**src/rtl/lc2k_control.sv**
```systemverilog
// -----------------------------------------------------------------------------
// lc2k_control
// Multi-cycle sequencing controller for the LC2K CPU. Owns the PC and the
// instruction register, fetches through a single-port memory handshake,
// decodes the LC2K instruction format and steers the ALU, memory and register
// file for every instruction.
//
// Ports
//   clk, reset          : clock, synchronous active-high reset
//   memRdata, memReady  : memory read data / request-complete strobe
//   memReq, memWe       : memory request and write qualifier (sw)
//   memAddr             : pc in FETCH, aluResult in MEM
//   aluResult           : ALU result (load/store address, add/nor result)
//   CONTROL_BEQ         : ALU equal flag, sampled in EXEC of beq
//   CONTROL_OPERATION   : ALU op, 00 ADD / 01 NOR / 10 EQUAL
//   aluSrcB, offsetExt  : operand-B select and sign-extended IR[15:0]
//   regReadA, regReadB  : register-file read addresses IR[21:19] / IR[18:16]
//   regValA             : register-file port A data (jalr target)
//   regWe, regWaddr     : register-file write enable / address
//   regWsel             : write-data mux select 0 alu / 1 load data / 2 pc
//   loadData            : lw data captured on the MEM completion edge
//   pc, halted          : architectural PC, halt flag
//   instrCount          : retired instructions, including halt
// -----------------------------------------------------------------------------
module lc2k_control #(
   parameter int PC_W = 16
) (
   input  logic            clk,
   input  logic            reset,
   input  logic [31:0]     memRdata,
   input  logic            memReady,
   output logic            memReq,
   output logic            memWe,
   output logic [PC_W-1:0] memAddr,
   input  logic [31:0]     aluResult,
   input  logic            CONTROL_BEQ,
   output logic [1:0]      CONTROL_OPERATION,
   output logic            aluSrcB,
   output logic [31:0]     offsetExt,
   output logic [2:0]      regReadA,
   output logic [2:0]      regReadB,
   input  logic [31:0]     regValA,
   output logic            regWe,
   output logic [2:0]      regWaddr,
   output logic [1:0]      regWsel,
   output logic [31:0]     loadData,
   output logic [PC_W-1:0] pc,
   output logic            halted,
   output logic [31:0]     instrCount
);

   typedef enum logic [2:0] {
      S_FETCH  = 3'd0,
      S_DECODE = 3'd1,
      S_EXEC   = 3'd2,
      S_MEM    = 3'd3,
      S_WB     = 3'd4,
      S_HALTED = 3'd5
   } state_t;

   localparam logic [2:0] OP_ADD  = 3'd0;
   localparam logic [2:0] OP_NOR  = 3'd1;
   localparam logic [2:0] OP_LW   = 3'd2;
   localparam logic [2:0] OP_SW   = 3'd3;
   localparam logic [2:0] OP_BEQ  = 3'd4;
   localparam logic [2:0] OP_JALR = 3'd5;
   localparam logic [2:0] OP_HALT = 3'd6;

   localparam logic [1:0] ALU_ADD = 2'b00;
   localparam logic [1:0] ALU_NOR = 2'b01;
   localparam logic [1:0] ALU_EQ  = 2'b10;

   state_t            state_q, state_d;
   logic [PC_W-1:0]   pc_q, pc_d;
   logic [31:0]       ir_q, ir_d;
   logic [31:0]       cnt_q, cnt_d;
   logic              halted_q, halted_d;
   logic [31:0]       mdr_q;
   logic              retire;

   logic [2:0]        opcode;
   logic [2:0]        dest_reg;

   assign opcode    = ir_q[24:22];
   assign dest_reg  = ir_q[2:0];
   assign regReadA  = ir_q[21:19];
   assign regReadB  = ir_q[18:16];
   assign offsetExt = {{16{ir_q[15]}}, ir_q[15:0]};

   assign pc         = pc_q;
   assign halted     = halted_q;
   assign instrCount = cnt_q;
   assign loadData   = mdr_q;

   // Only the low PC_W bits of the address-carrying buses are consumed here.
   logic unused_bits;
   assign unused_bits = ^{ir_q[31:25], aluResult, regValA};

   // ---------------------------------------------------------------- state
   always_ff @(posedge clk) begin
      if (reset) begin
         state_q  <= S_FETCH;
         pc_q     <= '0;
         ir_q     <= '0;
         cnt_q    <= '0;
         halted_q <= 1'b0;
      end else begin
         state_q  <= state_d;
         pc_q     <= pc_d;
         ir_q     <= ir_d;
         cnt_q    <= cnt_d;
         halted_q <= halted_d;
      end
   end

   // Load data register: plain datapath capture, no reset needed.
   always_ff @(posedge clk) begin
      if (state_q == S_MEM && memReady && opcode == OP_LW) begin
         mdr_q <= memRdata;
      end
   end

   // ---------------------------------------------------------- next state
   always_comb begin
      state_d  = state_q;
      pc_d     = pc_q;
      ir_d     = ir_q;
      cnt_d    = cnt_q;
      halted_d = halted_q;
      retire   = 1'b0;

      unique case (state_q)
         S_FETCH: begin
            if (memReady) begin
               ir_d    = memRdata;
               pc_d    = pc_q + PC_W'(1);
               state_d = S_DECODE;
            end
         end
         S_DECODE: state_d = S_EXEC;
         S_EXEC: begin
            unique case (opcode)
               OP_ADD, OP_NOR: state_d = S_WB;
               OP_LW, OP_SW:   state_d = S_MEM;
               OP_BEQ: begin
                  // pc already points past the branch, so the offset is
                  // applied relative to pc+1.
                  if (CONTROL_BEQ) pc_d = pc_q + offsetExt[PC_W-1:0];
                  state_d = S_FETCH;
                  retire  = 1'b1;
               end
               OP_JALR: begin
                  // Target is the register value read before the link write
                  // lands, so regA==regB still jumps to the old value.
                  pc_d    = regValA[PC_W-1:0];
                  state_d = S_FETCH;
                  retire  = 1'b1;
               end
               OP_HALT: begin
                  halted_d = 1'b1;
                  state_d  = S_HALTED;
                  retire   = 1'b1;
               end
               default: begin
                  state_d = S_FETCH;
                  retire  = 1'b1;
               end
            endcase
         end
         S_MEM: begin
            if (memReady) begin
               if (opcode == OP_LW) begin
                  state_d = S_WB;
               end else begin
                  state_d = S_FETCH;
                  retire  = 1'b1;
               end
            end
         end
         S_WB: begin
            state_d = S_FETCH;
            retire  = 1'b1;
         end
         S_HALTED: state_d = S_HALTED;
         default:  state_d = S_FETCH;
      endcase

      if (retire) cnt_d = cnt_q + 32'd1;
   end

   // -------------------------------------------------------------- outputs
   always_comb begin
      memReq            = 1'b0;
      memWe             = 1'b0;
      memAddr           = pc_q;
      CONTROL_OPERATION = ALU_ADD;
      aluSrcB           = 1'b0;
      regWe             = 1'b0;
      regWaddr          = '0;
      regWsel           = 2'd0;

      unique case (state_q)
         S_FETCH: memReq = 1'b1;
         S_EXEC: begin
            unique case (opcode)
               OP_NOR:       CONTROL_OPERATION = ALU_NOR;
               OP_LW, OP_SW: aluSrcB = 1'b1;
               OP_BEQ:       CONTROL_OPERATION = ALU_EQ;
               OP_JALR: begin
                  regWe    = 1'b1;
                  regWaddr = regReadB;
                  regWsel  = 2'd2;
               end
               default: ;
            endcase
         end
         S_MEM: begin
            memReq  = 1'b1;
            memWe   = (opcode == OP_SW);
            memAddr = aluResult[PC_W-1:0];
            aluSrcB = 1'b1;
         end
         S_WB: begin
            regWe = 1'b1;
            if (opcode == OP_LW) begin
               regWaddr = regReadB;
               regWsel  = 2'd1;
            end else begin
               regWaddr = dest_reg;
               regWsel  = 2'd0;
               // Hold NOR so the ALU result stays valid through write-back.
               if (opcode == OP_NOR) CONTROL_OPERATION = ALU_NOR;
            end
         end
         default: ;
      endcase
   end

endmodule
```
**config.mk**
```make
export PLATFORM = ihp-sg13g2
export DESIGN_NAME = lc2k_control
export DESIGN_NICKNAME = d
export VERILOG_FILES = /design/src/rtl/lc2k_control.sv
export SDC_FILE = /design/constraint.sdc
export NUM_CORES = 1
export LEC_CHECK = 0
export ABC_AREA = 1
export BUFFER_PORTS_ARGS = -buffer_cell sg13g2_buf_4
export CORE_MARGIN = 20
export CORE_UTILIZATION = 52
export DETAILED_ROUTE_END_ITERATION = 10
export GPL_TIMING_DRIVEN = 0
export PLACE_DENSITY = 0.83
export SYNTH_ARGS = -nofsm -noshare
export SYNTH_HDL_FRONTEND = slang
export SYNTH_SLANG_ARGS = --single-unit
export TNS_END_PERCENT = 100
```
**constraint.sdc**
```tcl
create_clock -name clk -period 2.5 [get_ports clk]
set_clock_uncertainty 0.2 [all_clocks]
set_input_delay 0.25 -clock clk [delete_from_list [all_inputs] [get_ports clk]]
set_output_delay 0.25 -clock clk [all_outputs]
set_load 0.01 [all_outputs]
```
==> key figures, run 1 <==
Pwr
  – LEAKAGE: slightly below 400 nW
  – Worst VDD drop: 0.00767 V
  – Total chip power: 0.00629 W
  – Pwr Density: 367 mW/mm^2

GRT
  – Vias in the first global route: 6514
  – Initial antenna violation count: 0
  – Largest net degree at the start of global routing: 17
  – First-pass GRT wire length: 47.7 mm
  – GRT Overall Usage: about an eighth
  – Total global routing overflow: 0

Logic synthesis
  – Yosys warnings: 1
  – FF+latch count, synth: 109
  – Seq/Total Area, Yosys: 47.5%
  – Synth Instances: 792
  – Syn avg cell area: 14.2 sq um
  – Ys flop type: dfrbpq_1
  – Netlist cell types: 33
  – Mapped cell area: 0.0113 sq mm

Floorplanning
  – Initial cell density of the core: 53.3%
  – Height of the die: 187 um
  – CORE AREA: 0.0211 sq mm
  – FP Rows: 38
  – I/O Pins: 246
  – Die ar.: 0.0350 sq mm
  – Tap Count: 0
  – Die W: 187 um

Critical path
  – Setup crit start kind: flip-flop
  – R2r startpoint: pc[0]
  – R2r worst-path depth: 24
  – Critical Path Start: pc[0]
  – Critical path endpoint: pc[5]
  – Critical path class: reg2reg
  – Worst Path Max Fanout: 7
  – CP arrival: 2.42 ns
  – Req. time, crit path: 2.46 ns
  – CP endpoint kind: flip-flop
  – Reg2Reg Capture Point: pc[5]
  – R2R Setup Slk: 0.04 ns

Route
  – Via density: 5.39
  – DRT iter0 DRCs: 364
  – # DRC: 0
  – Via count: 6711
  – Routed wire per std cell: 26.4 um
  – Final wirelength: between 30 and 40 mm
  – Post-route ant nets: 0
  – Pre-antenna DRT Iters: 5

Hold path
  – Worst min path class: in2reg

Finish
  – Finished Core Util: about four fifths
  – Area Overhead vs Synth: 52.6%
  – # fillers: 854
  – Share of cells above drive strength 1: 23.5%
  – Diode count: 0
  – Nets: 1345
  – Cell Count, Final, Fillers Out: about 1200

STA
  – Final min period: approximately 2.5 ns
  – Crit share post-route: 98.5%
  – Fin worst setup slack: 0.0366 ns
  – Fin Hold WS: approximately 0.034 ns
  – Worst slew margin: 79.8%
  – Max-fanout violation count: 1
  – Slew @ Worst Pin: 0.505 ns
  – # setup viols final: 0
  – Final Hold Fails: 0
  – F_max: 406 MHz
  – Final Max Tran Viols: 0
  – RSZ-0062 raised after global routing: true

Clocking
  – # clock sinks: 109
  – Clock insertion delay at the later pin of the skew report: ~0.30 ns
  – Num CTS Buffers: 17
  – CTS tree: built
  – Max Buffers Root-to-Sink: 2
  – CTS H-tree depth: 4
  – Clk root buf: buf_8
  – Clock slew at the register clock pins of the worst setup and hold paths: approximately 0.030 ns

Run
  – Max Cap Viol: 0

Placement
  – I/O Buffers: 212
  – Dpl cells: 1145
  – RePlAce Congestion: 0.575
  – Worst slack, placed: -0.263 ns
  – Post-DP HPWL: 25.1 mm

Run status
  – Run status: finished with violations
  – Violated checks: fanout limit
## critical path, cell delays in order (launching register included)
cell,delay [ns]
dfrbpq_1,0.19
buf_4,0.13
nand2_2,0.09
o21ai_1,0.13
nand2_1,0.11
nand2_2,0.07
nand2_2,0.09
nand3_1,0.07
nand3_1,0.14
buf_1,0.11
buf_1,0.07
buf_1,0.06
buf_1,0.06
buf_1,0.06
buf_1,0.06
buf_1,0.07
buf_1,0.08
buf_1,0.07
buf_1,0.07
buf_1,0.07
buf_1,0.06
buf_1,0.07
buf_1,0.08
nand3_1,0.05
a221oi_1,0.07
## cell usage in the layout (no fill, tap or decap), types with 2 or more instances in the layout
master / n
tiehi: 109
dfrbpq_2: 4
nand3_1: 19
buf_4: 214
dlygate4sd3_1: 43
nand4_1: 10
a22oi_1: 4
inv_1: 106
inv_2: 9
dfrbpq_1: 105
a21oi_1: 71
o21ai_1: 66
nand3b_1: 2
and2_1: 3
nor2b_1: 7
nor4_1: 4
a21o_1: 2
a221oi_1: 20
nor3_2: 3
xor2_1: 6
xnor2_1: 5
buf_8: 8
buf_16: 16
buf_1: 129
nand2_1: 94
nor3_1: 35
nor2b_2: 5
nand2b_1: 6
nand2_2: 22
mux2_1: 18
nor2_2: 9
nor2_1: 87
## routing by layer
layer | vias up | wire length (um) | GRT usage (%)
Metal3 | 289 | 13600 | 18.5
Metal5 | - | 14 | 0
Metal1 | 3439 | - | -
Metal4 | 4 | 1980 | 0.454
Metal2 | 2979 | 17300 | 32.0
## stage by stage
| stage | TNS [ns] | cell area, sq um |
|---|---|---|
| after floorplan | 0 | 12000 |
| after global placement | 0 | 15100 |
| after detailed placement | -0.739 | 15400 |
| after CTS | 0 | 16800 |
| after global routing | -0.353 | 17200 |
| final | 0 | 17200 |
## power breakdown
group / switching, W / internal [W]
registers: 0.000189 / 0.00278
clock network: 0.000503 / 0.000961
logic: 0.000957 / 0.000908
## how the worst min path moves through the flow
stage / end / slack (ns) / startpoint / cells past startpoint
floorplan: ir_q[13] / 0.09 / ir_q[13] / 2
global placement: loadData[10] / 0.08 / loadData[10] / 2
detailed placement: loadData[4] / 0.09 / loadData[4] / 2
CTS: pc[12] / 0.003 / regValA[12] / 3
global route: pc[15] / 0.01 / regValA[15] / 3
finish: pc[15] / 0.03 / regValA[15] / 3
## registers in the layout (all words and copies together), names as in the netlist
name / flops
halted: 1
instrCount: 32
ir_q: 25
loadData: 32
pc: 16
state_q: 3
## cells in the mapped netlist (all sizes together) (6+ instances only)
cell	n	area, sq um
nand2	116	896
dfrbpq	109	5340
nor2	96	722
o21ai	66	599
a21oi	71	644
nor2b	12	127
mux2	19	347
nor3	38	367
nand3	19	172
xor2	6	87.1
nand2b	6	54.4
buf	68	597
a221oi	20	290
nand4	10	109
inv	113	633
## layout make-up
type / instances / area [sq um] / area share [%]
Clock buffer: 17 / 749 / 4.37
Clock inverter: 3 / 16.3 / 0.0951
Multi-Input combinational cell: 501 / 4710 / 27.4
Tie cell: 109 / 791 / 4.61
Inverter: 113 / 637 / 3.71
Buffer: 67 / 582 / 3.39
Timing Repair Buffer: 327 / 4340 / 25.3
Sequential cell: 109 / 5350 / 31.1
## cell families (layout without fill, tap and decap cells)
kind of cell | Yosys count | in the layout | synth area share, %
AOI/OAI and AO/OA | 163 | 163 | 14.2
xor gates and xnor gates | 11 | 11 | 1.42
buffers and inverters | 181 | 527 | 10.9
DFF | 109 | 109 | 47.5
muxes | 19 | 19 | 3.08
other | 1 | 109 | 0.0645
and+or+nand+nor | 308 | 308 | 22.8
## what timing repair did
action | CTS | global route
gates resized for setup | 5 | 17
hold buffers | 37 | 6
setup buffers | 3 | 36
pin swaps | 1 | 8
hold endpoints to repair | 62 | 6
cloned | 0 | 0
endpoints found under the setup margin | 6 | 7
(Power assumes the default switching activity.)
==> inputs of run 2 (changes only) <==
Settings changed: CORE_UTILIZATION 52 to 56, PLACE_DENSITY 0.83 to 0.89.
Clock period 2.5 ns to 3 ns, I/O delays scaled along.
==> run 2 against run 1 <==
  * The flow still finishes with violations (fanout limit)
  * Total power decreased by 17%
  * Maximum frequency is 11% lower
  * Non-clock buffer count decreased by 47
  * Sequential share of layout area rose by 0.87 points
  * Clock power down 15%
  * Final cell count fell by 3.8%
  * Global-route usage rose by 1.5 points
  * Sequential power down 17%
  * Setup slack better by 0.20 ns
  * Via count is 0.97% higher
  * Core utilization rose by 5.5 points
  * Die area down 5.6%
==> key figures, run 2 (synthesized netlist as in run 1, its figures left out) <==
Floorplanning
  – Die ar.: 0.0330 sq mm (was 0.0350 sq mm)
  – Height of the die: 182 um (was 187 um)
  – I/O Pins: 246 (unchanged)
  – Die W: 182 um (was 187 um)
  – FP Rows: 36 (was 38)
  – Initial cell density of the core: 58.6% (was 53.3%)
  – Tap Count: 0 (unchanged)
  – CORE AREA: 0.0192 sq mm (was 0.0211 sq mm)

Pwr
  – Pint: 0.00385 W (was 0.00464 W)
  – LEAKAGE: 315 nW (was 396 nW)
  – Register share of total power: 47.1% (about the same)
  – Sw Ratio: 26.6% (was 26.2%)
  – Clock share of power: 23.6% (was 23.3%)
  – Total chip power: 0.00525 W (was 0.00629 W)
  – Pwr Density: 315 mW/mm^2 (was 367 mW/mm^2)
  – Worst VDD drop: 0.00468 V (was 0.00767 V)
  – Gate power share: 29.3% (was 29.6%)
  – Sw power: 0.00140 W (was 0.00165 W)

Finish
  – Cell Count, Final, Fillers Out: 1199 (was 1246)
  – Most frequent cells in the layout: buf_4, dfrbpq_1, tiehi (was buf_4, buf_1, tiehi)
  – Share of cells above drive strength 1: 23.2% (was 23.5%)
  – Most common cell after layout, fill and taps aside: buf_4 (unchanged)
  – Area Overhead vs Synth: 48.2% (was 52.6%)
  – Nets: 1298 (was 1345)
  – Post-Layout Inst Area: 0.0167 sq mm (was 0.0172 sq mm)
  – # fillers: 664 (was 854)
  – Diode count: 0 (unchanged)
  – Register area: 0.00534 sq mm (was 0.00535 sq mm)
  – Area of the multi-input gates: 0.00467 sq mm (was 0.00471 sq mm)

STA
  – Final Max Tran Viols: 0 (unchanged)
  – Final Hold Fails: 0 (unchanged)
  – Crit share post-route: 92.0% (was 98.5%)
  – RSZ-0062 raised after global routing: false (was true)
  – Slew @ Worst Pin: 0.486 ns (was 0.505 ns)
  – Worst slew margin: 80.6% (was 79.8%)
  – Max-fanout violation count: 1 (unchanged)
  – Fin Hold WS: 0.0451 ns (was 0.0341 ns)
  – Final min period: 2.76 ns (was 2.46 ns)
  – Setup TNS: 0 ns (unchanged)
  – F_max: 362 MHz (was 406 MHz)
  – # setup viols final: 0 (unchanged)

Critical path
  – Slowest stage delay, CP: 0.23 ns (was 0.19 ns)
  – WP buf/inv: 4 (was 15)
  – Slowest cell on crit path: dfrbpq_1 (unchanged)
  – CP arrival: 2.70 ns (was 2.42 ns)
  – Req. time, crit path: 2.94 ns (was 2.46 ns)
  – Critical path class: reg2reg (unchanged)
  – Delay-heaviest family, CP: simple AND/OR/NAND/NOR gates (was buffers and inverters)
  – CP endpoint kind: flip-flop (unchanged)
  – R2R Setup Slk: 0.24 ns (was 0.04 ns)
  – Setup crit start kind: flip-flop (unchanged)
  – Worst Path Max Fanout: 8 (was 7)
  – CP dominant cell by count: nand2_2 (was buf_1)
  – Critical path depth: 27 (was 24)
  – R2r worst-path depth: 27 (was 24)

GRT
  – Largest net degree at the start of global routing: 17 (unchanged)
  – GRT Overall Usage: 13.8% (was 12.4%)
  – First-pass GRT wire length: 51.0 mm (was 47.7 mm)
  – Initial antenna violation count: 0 (unchanged)
  – Total global routing overflow: 0 (unchanged)
  – Vias in the first global route: 6752 (was 6514)

Placement
  – Dpl cells: 1145 (unchanged)
  – Placed cell area: 0.0154 sq mm (unchanged)
  – RePlAce Congestion: 0.598 (was 0.575)
  – I/O Buffers: 212 (unchanged)
  – Post-DP HPWL: 24.5 mm (was 25.1 mm)

Clocking
  – Num CTS Buffers: 17 (unchanged)
  – CTS H-tree depth: 4 (unchanged)
  – Clk root buf: buf_8 (unchanged)
  – Setup Buffers After CTS: 0 (was 3)
  – Clock insertion delay at the later pin of the skew report: 0.30 ns (about the same)
  – Clock slew at the register clock pins of the worst setup and hold paths: 0.03 ns (about the same)
  – # clock sinks: 109 (unchanged)
  – CTS tree: built (unchanged)
  – Max Buffers Root-to-Sink: 2 (unchanged)

Route
  – Final wirelength: 33.9 mm (was 32.9 mm)
  – DRT iter0 DRCs: 583 (was 364)
  – Routed wire per std cell: 28.3 um (was 26.4 um)
  – Pre-antenna DRT Iters: 5 (unchanged)
  – Via density: 5.65 (was 5.39)
  – Post-route ant nets: 0 (unchanged)
  – # DRC: 0 (unchanged)
  – Via count: 6776 (was 6711)

Hold path
  – Worst min path class: in2reg (unchanged)
  – Hold Path Stages: 3 (unchanged)

Run status
  – Violated checks: fanout limit (unchanged)
  – Run status: finished with violations (unchanged)

Run
  – Max Cap Viol: 0 (unchanged)
[run 2: cell count changes in the layout (fill, tap and decap cells not counted), moves of 2 or more]
cell           before  now
nand2_1            94  101
inv_1             106  108
inv_2               9    7
buf_1             129   91
dfrbpq_2            4    0
buf_8               8    6
dfrbpq_1          105  109
dlygate4sd3_1      43   34
nor2_1             87   89
nand2_2            22   15
nor2_2              9    7
[run 2: layout make-up]
class / count / area share (%)
clock buffer: 17 / 4.49
clock inverter: 3 / 0.0979
tie: 109 / 4.74
timing repair buffer: 279 / 23.2
buffer: 68 / 3.58
multi-input combinational: 501 / 28.0
sequential: 109 / 32.0
inverter: 113 / 3.80
[run 2: worst paths after layout]
check / from / to
setup / recovery: state_q[1] / instrCount[18]
setup reg to reg: state_q[1] / instrCount[18]
hold reg to reg: loadData[5] / loadData[5]
hold / removal: regValA[1] / pc[1]
[run 2: stage by stage]
step / utilization [%] / setup slack [ns]
detailed placement: 79.9 / 0.186
CTS: 86.7 / 0.127
global route: 86.8 / 0.00193
global placement: 78.7 / 0.616
finish: 86.8 / 0.239
floorplan: - / 0.833
[run 2: worst reg2reg max path, delay by kind of cell, from the launching register on]
family,cells,stage delay (ns)
and+or+nand+nor,23,1.76
DFF,1,0.23
buffers and inverters,4,0.41
[run 2: routing by layer]
layer | global-route usage (%) | up-vias | wire length (um)
Metal1 | - | 3346 | -
Metal2 | 36.5 | 3110 | 17600
Metal3 | 20.2 | 311 | 14100
Metal4 | 0.541 | 9 | 2190
Metal5 | 0 | - | 63
[run 2: power by group through the flow]
stage / clock network [W] / registers (W) / logic, W
CTS: 0.00124 / 0.00246 / 0.00150
global route: 0.00129 / 0.00249 / 0.00166
global placement: 0 / 0.00247 / 0.00138
finish: 0.00124 / 0.00247 / 0.00154
floorplan: 0 / 0.00247 / 0.000694
detailed placement: 0 / 0.00247 / 0.00145
[run 2: repair_timing]
item	in CTS	in global routing
hold endpoints to repair	49	1
hold buffers	33	1
setup endpoints to repair	0	3
resized for setup	0	2
==> inputs of run 3 (changes only) <==
Settings changed: ABC_AREA 1 to unset, CORE_UTILIZATION 56 to 57.
==> run 3 against run 2 <==
  * The run still ends with fanout limit unresolved
  * Wire length grew 3.7%
  * Via count rose by 5.7%
  * Flip-flop and latch count stayed put
  * Design area is 5.8% higher
  * Sequential share of layout area decreased by 1.7 points
==> key figures, run 3 <==
Hold path
  – Worst min path class: in2reg (unchanged)
  – Hold Path Stages: 5 (was 3)
  – Hold Path End: pc[8] (was pc[1])
  – Hold path startpoint: regValA[8] (was regValA[1])

STA
  – Final min period: 2.73 ns (was 2.76 ns)
  – RSZ-0062 raised after global routing: false (unchanged)
  – Max-fanout violation count: 1 (unchanged)
  – Crit share post-route: 91.1% (was 92.0%)
  – Final Hold Fails: 0 (unchanged)
  – # setup viols final: 0 (unchanged)
  – Fin Hold WS: 0.0780 ns (was 0.0451 ns)
  – Worst slew margin: 75.9% (was 80.6%)
  – Final Max Tran Viols: 0 (unchanged)
  – Setup TNS: 0 ns (unchanged)
  – F_max: 366 MHz (was 362 MHz)
  – Slew @ Worst Pin: 0.604 ns (was 0.486 ns)

Finish
  – Most common cell after layout, fill and taps aside: buf_4 (unchanged)
  – Share of cells above drive strength 1: 19.1% (was 23.2%)
  – Diode count: 0 (unchanged)
  – Cell Count, Final, Fillers Out: 1232 (was 1199)
  – # fillers: 687 (was 664)
  – Most frequent cells in the layout: buf_4, buf_1, dfrbpq_1, tiehi (was buf_4, dfrbpq_1, tiehi)
  – Area Overhead vs Synth: 45.4% (was 48.2%)
  – Nets: 1331 (was 1298)

Clocking
  – # clock sinks: 109 (unchanged)
  – Clk root buf: buf_8 (unchanged)
  – Clock slew at the register clock pins of the worst setup and hold paths: 0.03 ns (about the same)
  – Max Buffers Root-to-Sink: 2 (unchanged)
  – CTS tree: built (unchanged)
  – Clock insertion delay at the later pin of the skew report: 0.30 ns (about the same)
  – Post-CTS sizing: 0 (unchanged)
  – Num CTS Buffers: 17 (unchanged)
  – CTS H-tree depth: 4 (unchanged)

Critical path
  – Reg2Reg Capture Point: instrCount[31] (was instrCount[18])
  – R2r worst-path depth: 13 (was 27)
  – Critical path depth: 13 (was 27)
  – Slowest stage delay, CP: 0.35 ns (was 0.23 ns)
  – Critical path class: reg2reg (unchanged)
  – Worst Path Max Fanout: 8 (unchanged)
  – CP arrival: 2.71 ns (was 2.70 ns)
  – WP buf/inv: 4 (unchanged)
  – R2r startpoint: state_q[2] (was state_q[1])
  – Setup crit start kind: flip-flop (unchanged)
  – R2R Setup Slk: 0.27 ns (was 0.24 ns)
  – Delay-heaviest family, CP: simple AND/OR/NAND/NOR gates (unchanged)
  – Worst-path cell chain: buf_2, buf_1, nand2b_1, a21o_1, o21ai_1, nand4_1, nor4_2, and4_1, buf_8, buf_1, and2_1, nand4_1, mux2_1
  – CP endpoint kind: flip-flop (unchanged)
  – Req. time, crit path: 2.98 ns (was 2.94 ns)
  – Slowest cell on crit path: nor4_2 (was dfrbpq_1)

Route
  – Pre-antenna DRT Iters: 5 (unchanged)
  – Via count: 7162 (was 6776)
  – Routed wire per std cell: 28.6 um (was 28.3 um)
  – Via density: 5.81 (was 5.65)
  – # DRC: 0 (unchanged)
  – DRT iter0 DRCs: 495 (was 583)
  – Post-route ant nets: 0 (unchanged)
  – Final wirelength: 35.2 mm (was 33.9 mm)

Logic synthesis
  – FF+latch count, synth: 109 (unchanged)
  – Seq/Total Area, Yosys: 44.0% (was 47.5%)
  – Mapped cell area: 0.0121 sq mm (was 0.0113 sq mm)
  – Top cells by count, synth: dfrbpq_1, buf_1, nand2_1, nor2_1, a21oi_1 (was dfrbpq_1, inv_1, nand2_1)
  – Area contributors post-synth: dfrbpq_1, mux2_1, buf_1 (was dfrbpq_1, nand2_1, nor2_1)
  – Yosys warnings: 1 (unchanged)
  – Syn avg cell area: 15.0 sq um (was 14.2 sq um)
  – Ys flop type: dfrbpq_1 (unchanged)
  – Most common cell in the synthesized netlist: dfrbpq_1 (unchanged)
  – Synth Instances: 811 (was 792)
  – Area share of the largest cell type after synthesis: 44.0% (was 47.5%)
  – Netlist cell types: 32 (was 33)
  – Yosys top cell by area: dfrbpq_1 (unchanged)

Pwr
  – Worst VDD drop: 0.00505 V (was 0.00468 V)
  – Pwr Density: 210 mW/mm^2 (was 315 mW/mm^2)
  – LEAKAGE: 330 nW (was 315 nW)

Floorplanning
  – FP Rows: 37 (was 36)
  – I/O Pins: 246 (unchanged)
  – Height of the die: 186 um (was 182 um)
  – Die W: 186 um (was 182 um)
  – Die ar.: 0.0346 sq mm (was 0.0330 sq mm)
  – Tap Count: 0 (unchanged)
  – Initial cell density of the core: 59.6% (was 58.6%)
  – CORE AREA: 0.0203 sq mm (was 0.0192 sq mm)

Placement
  – Dpl cells: 1180 (was 1145)
  – RePlAce Congestion: 0.615 (was 0.598)
  – Post-DP HPWL: 26.5 mm (was 24.5 mm)
  – I/O Buffers: 212 (unchanged)

GRT
  – Vias in the first global route: 7030 (was 6752)
  – Total global routing overflow: 0 (unchanged)
  – Initial antenna violation count: 0 (unchanged)
  – First-pass GRT wire length: 52.2 mm (was 51.0 mm)
  – Largest net degree at the start of global routing: 17 (unchanged)
  – GRT Overall Usage: 13.6% (was 13.8%)

Run status
  – Run status: finished with violations (unchanged)
  – Violated checks: fanout limit (unchanged)

Run
  – Max Cap Viol: 0 (unchanged)
## run 3: cell count changes after synthesis, moves of 11 or more
cell	delta
a221oi_1	-11
a22oi_1	+16
and2_1	+12
buf_1	+39
inv_1	-76
mux2_1	+38
nand2_2	-15
nor3_1	-12
o21ai_1	-16
xnor2_1	+23
xor2_1	+14
## run 3: layout make-up
type | instances | area (sq um) | share of cell area (%)
multi-input cells | 569 | 5850 | 33.2
tie cells | 109 | 791 | 4.49
clock inverters | 3 | 16.3 | 0.0926
clock buffers | 17 | 749 | 4.25
plain buffers | 103 | 775 | 4.39
repair buffers | 293 | 3960 | 22.4
flip-flops and latches | 109 | 5340 | 30.3
inverters | 29 | 158 | 0.895
## run 3: metal layers
metal,track usage [%],routed length [um]
Metal2,35.4,17800
Metal3,20.4,15200
Metal4,0.354,2160
Metal5,0,45
## run 3: logic make-up (layout without fill, tap and decap cells)
logic type | Yosys count | in the layout | share of synthesized area (%)
buffers and inverters | 132 | 445 | 7.69
other | 1 | 109 | 0.0598
xor gates and xnor gates | 48 | 48 | 5.74
and+or+nand+nor | 313 | 313 | 21.8
muxes | 56 | 56 | 8.37
AOI/OAI and AO/OA | 152 | 152 | 12.3
DFF | 109 | 109 | 44.0
## run 3: worst max-delay path by stage
stage | start | endpoint
finish | state_q[2] | instrCount[31]
global route | state_q[1] | instrCount[31]
CTS | state_q[2] | instrCount[31]
detailed placement | state_q[2] | instrCount[31]
global placement | memReady | instrCount[31]
floorplan | state_q[1] | instrCount[31]
## run 3: stage by stage
step                setup slack [ns]  power (W)  instance area, sq um  util [%]
floorplan                      0.941    0.00224                 12900         -
global placement               0.578    0.00242                 16000      78.6
detailed placement             0.351    0.00244                 16300      80.4
CTS                            0.271    0.00368                 17600      86.7
global route                 0.00968    0.00380                 17600      86.7
finish                         0.268    0.00370                 17600      86.7
## run 3: tightest hold or removal path, cell delays in order
cell and delay, ns:
buf_4 0.06, nor2_1 0.06, nor2b_1 0.04, o21ai_1 0.04
a21oi_1 0.05
## run 3: repair_timing
item                                    4_1_cts  5_1_grt
endpoints found under the setup margin        0        0
setup buffers                                 0        0
hold buffers                                 32        0
hold endpoints to repair                     56        0
## run 3: power by group
part | internal, W | switching (W)
registers | 0.00202 | 0.0000215
clock network | 0.000801 | 0.000428
logic | 0.000204 | 0.000223
total | 0.00303 | 0.000672
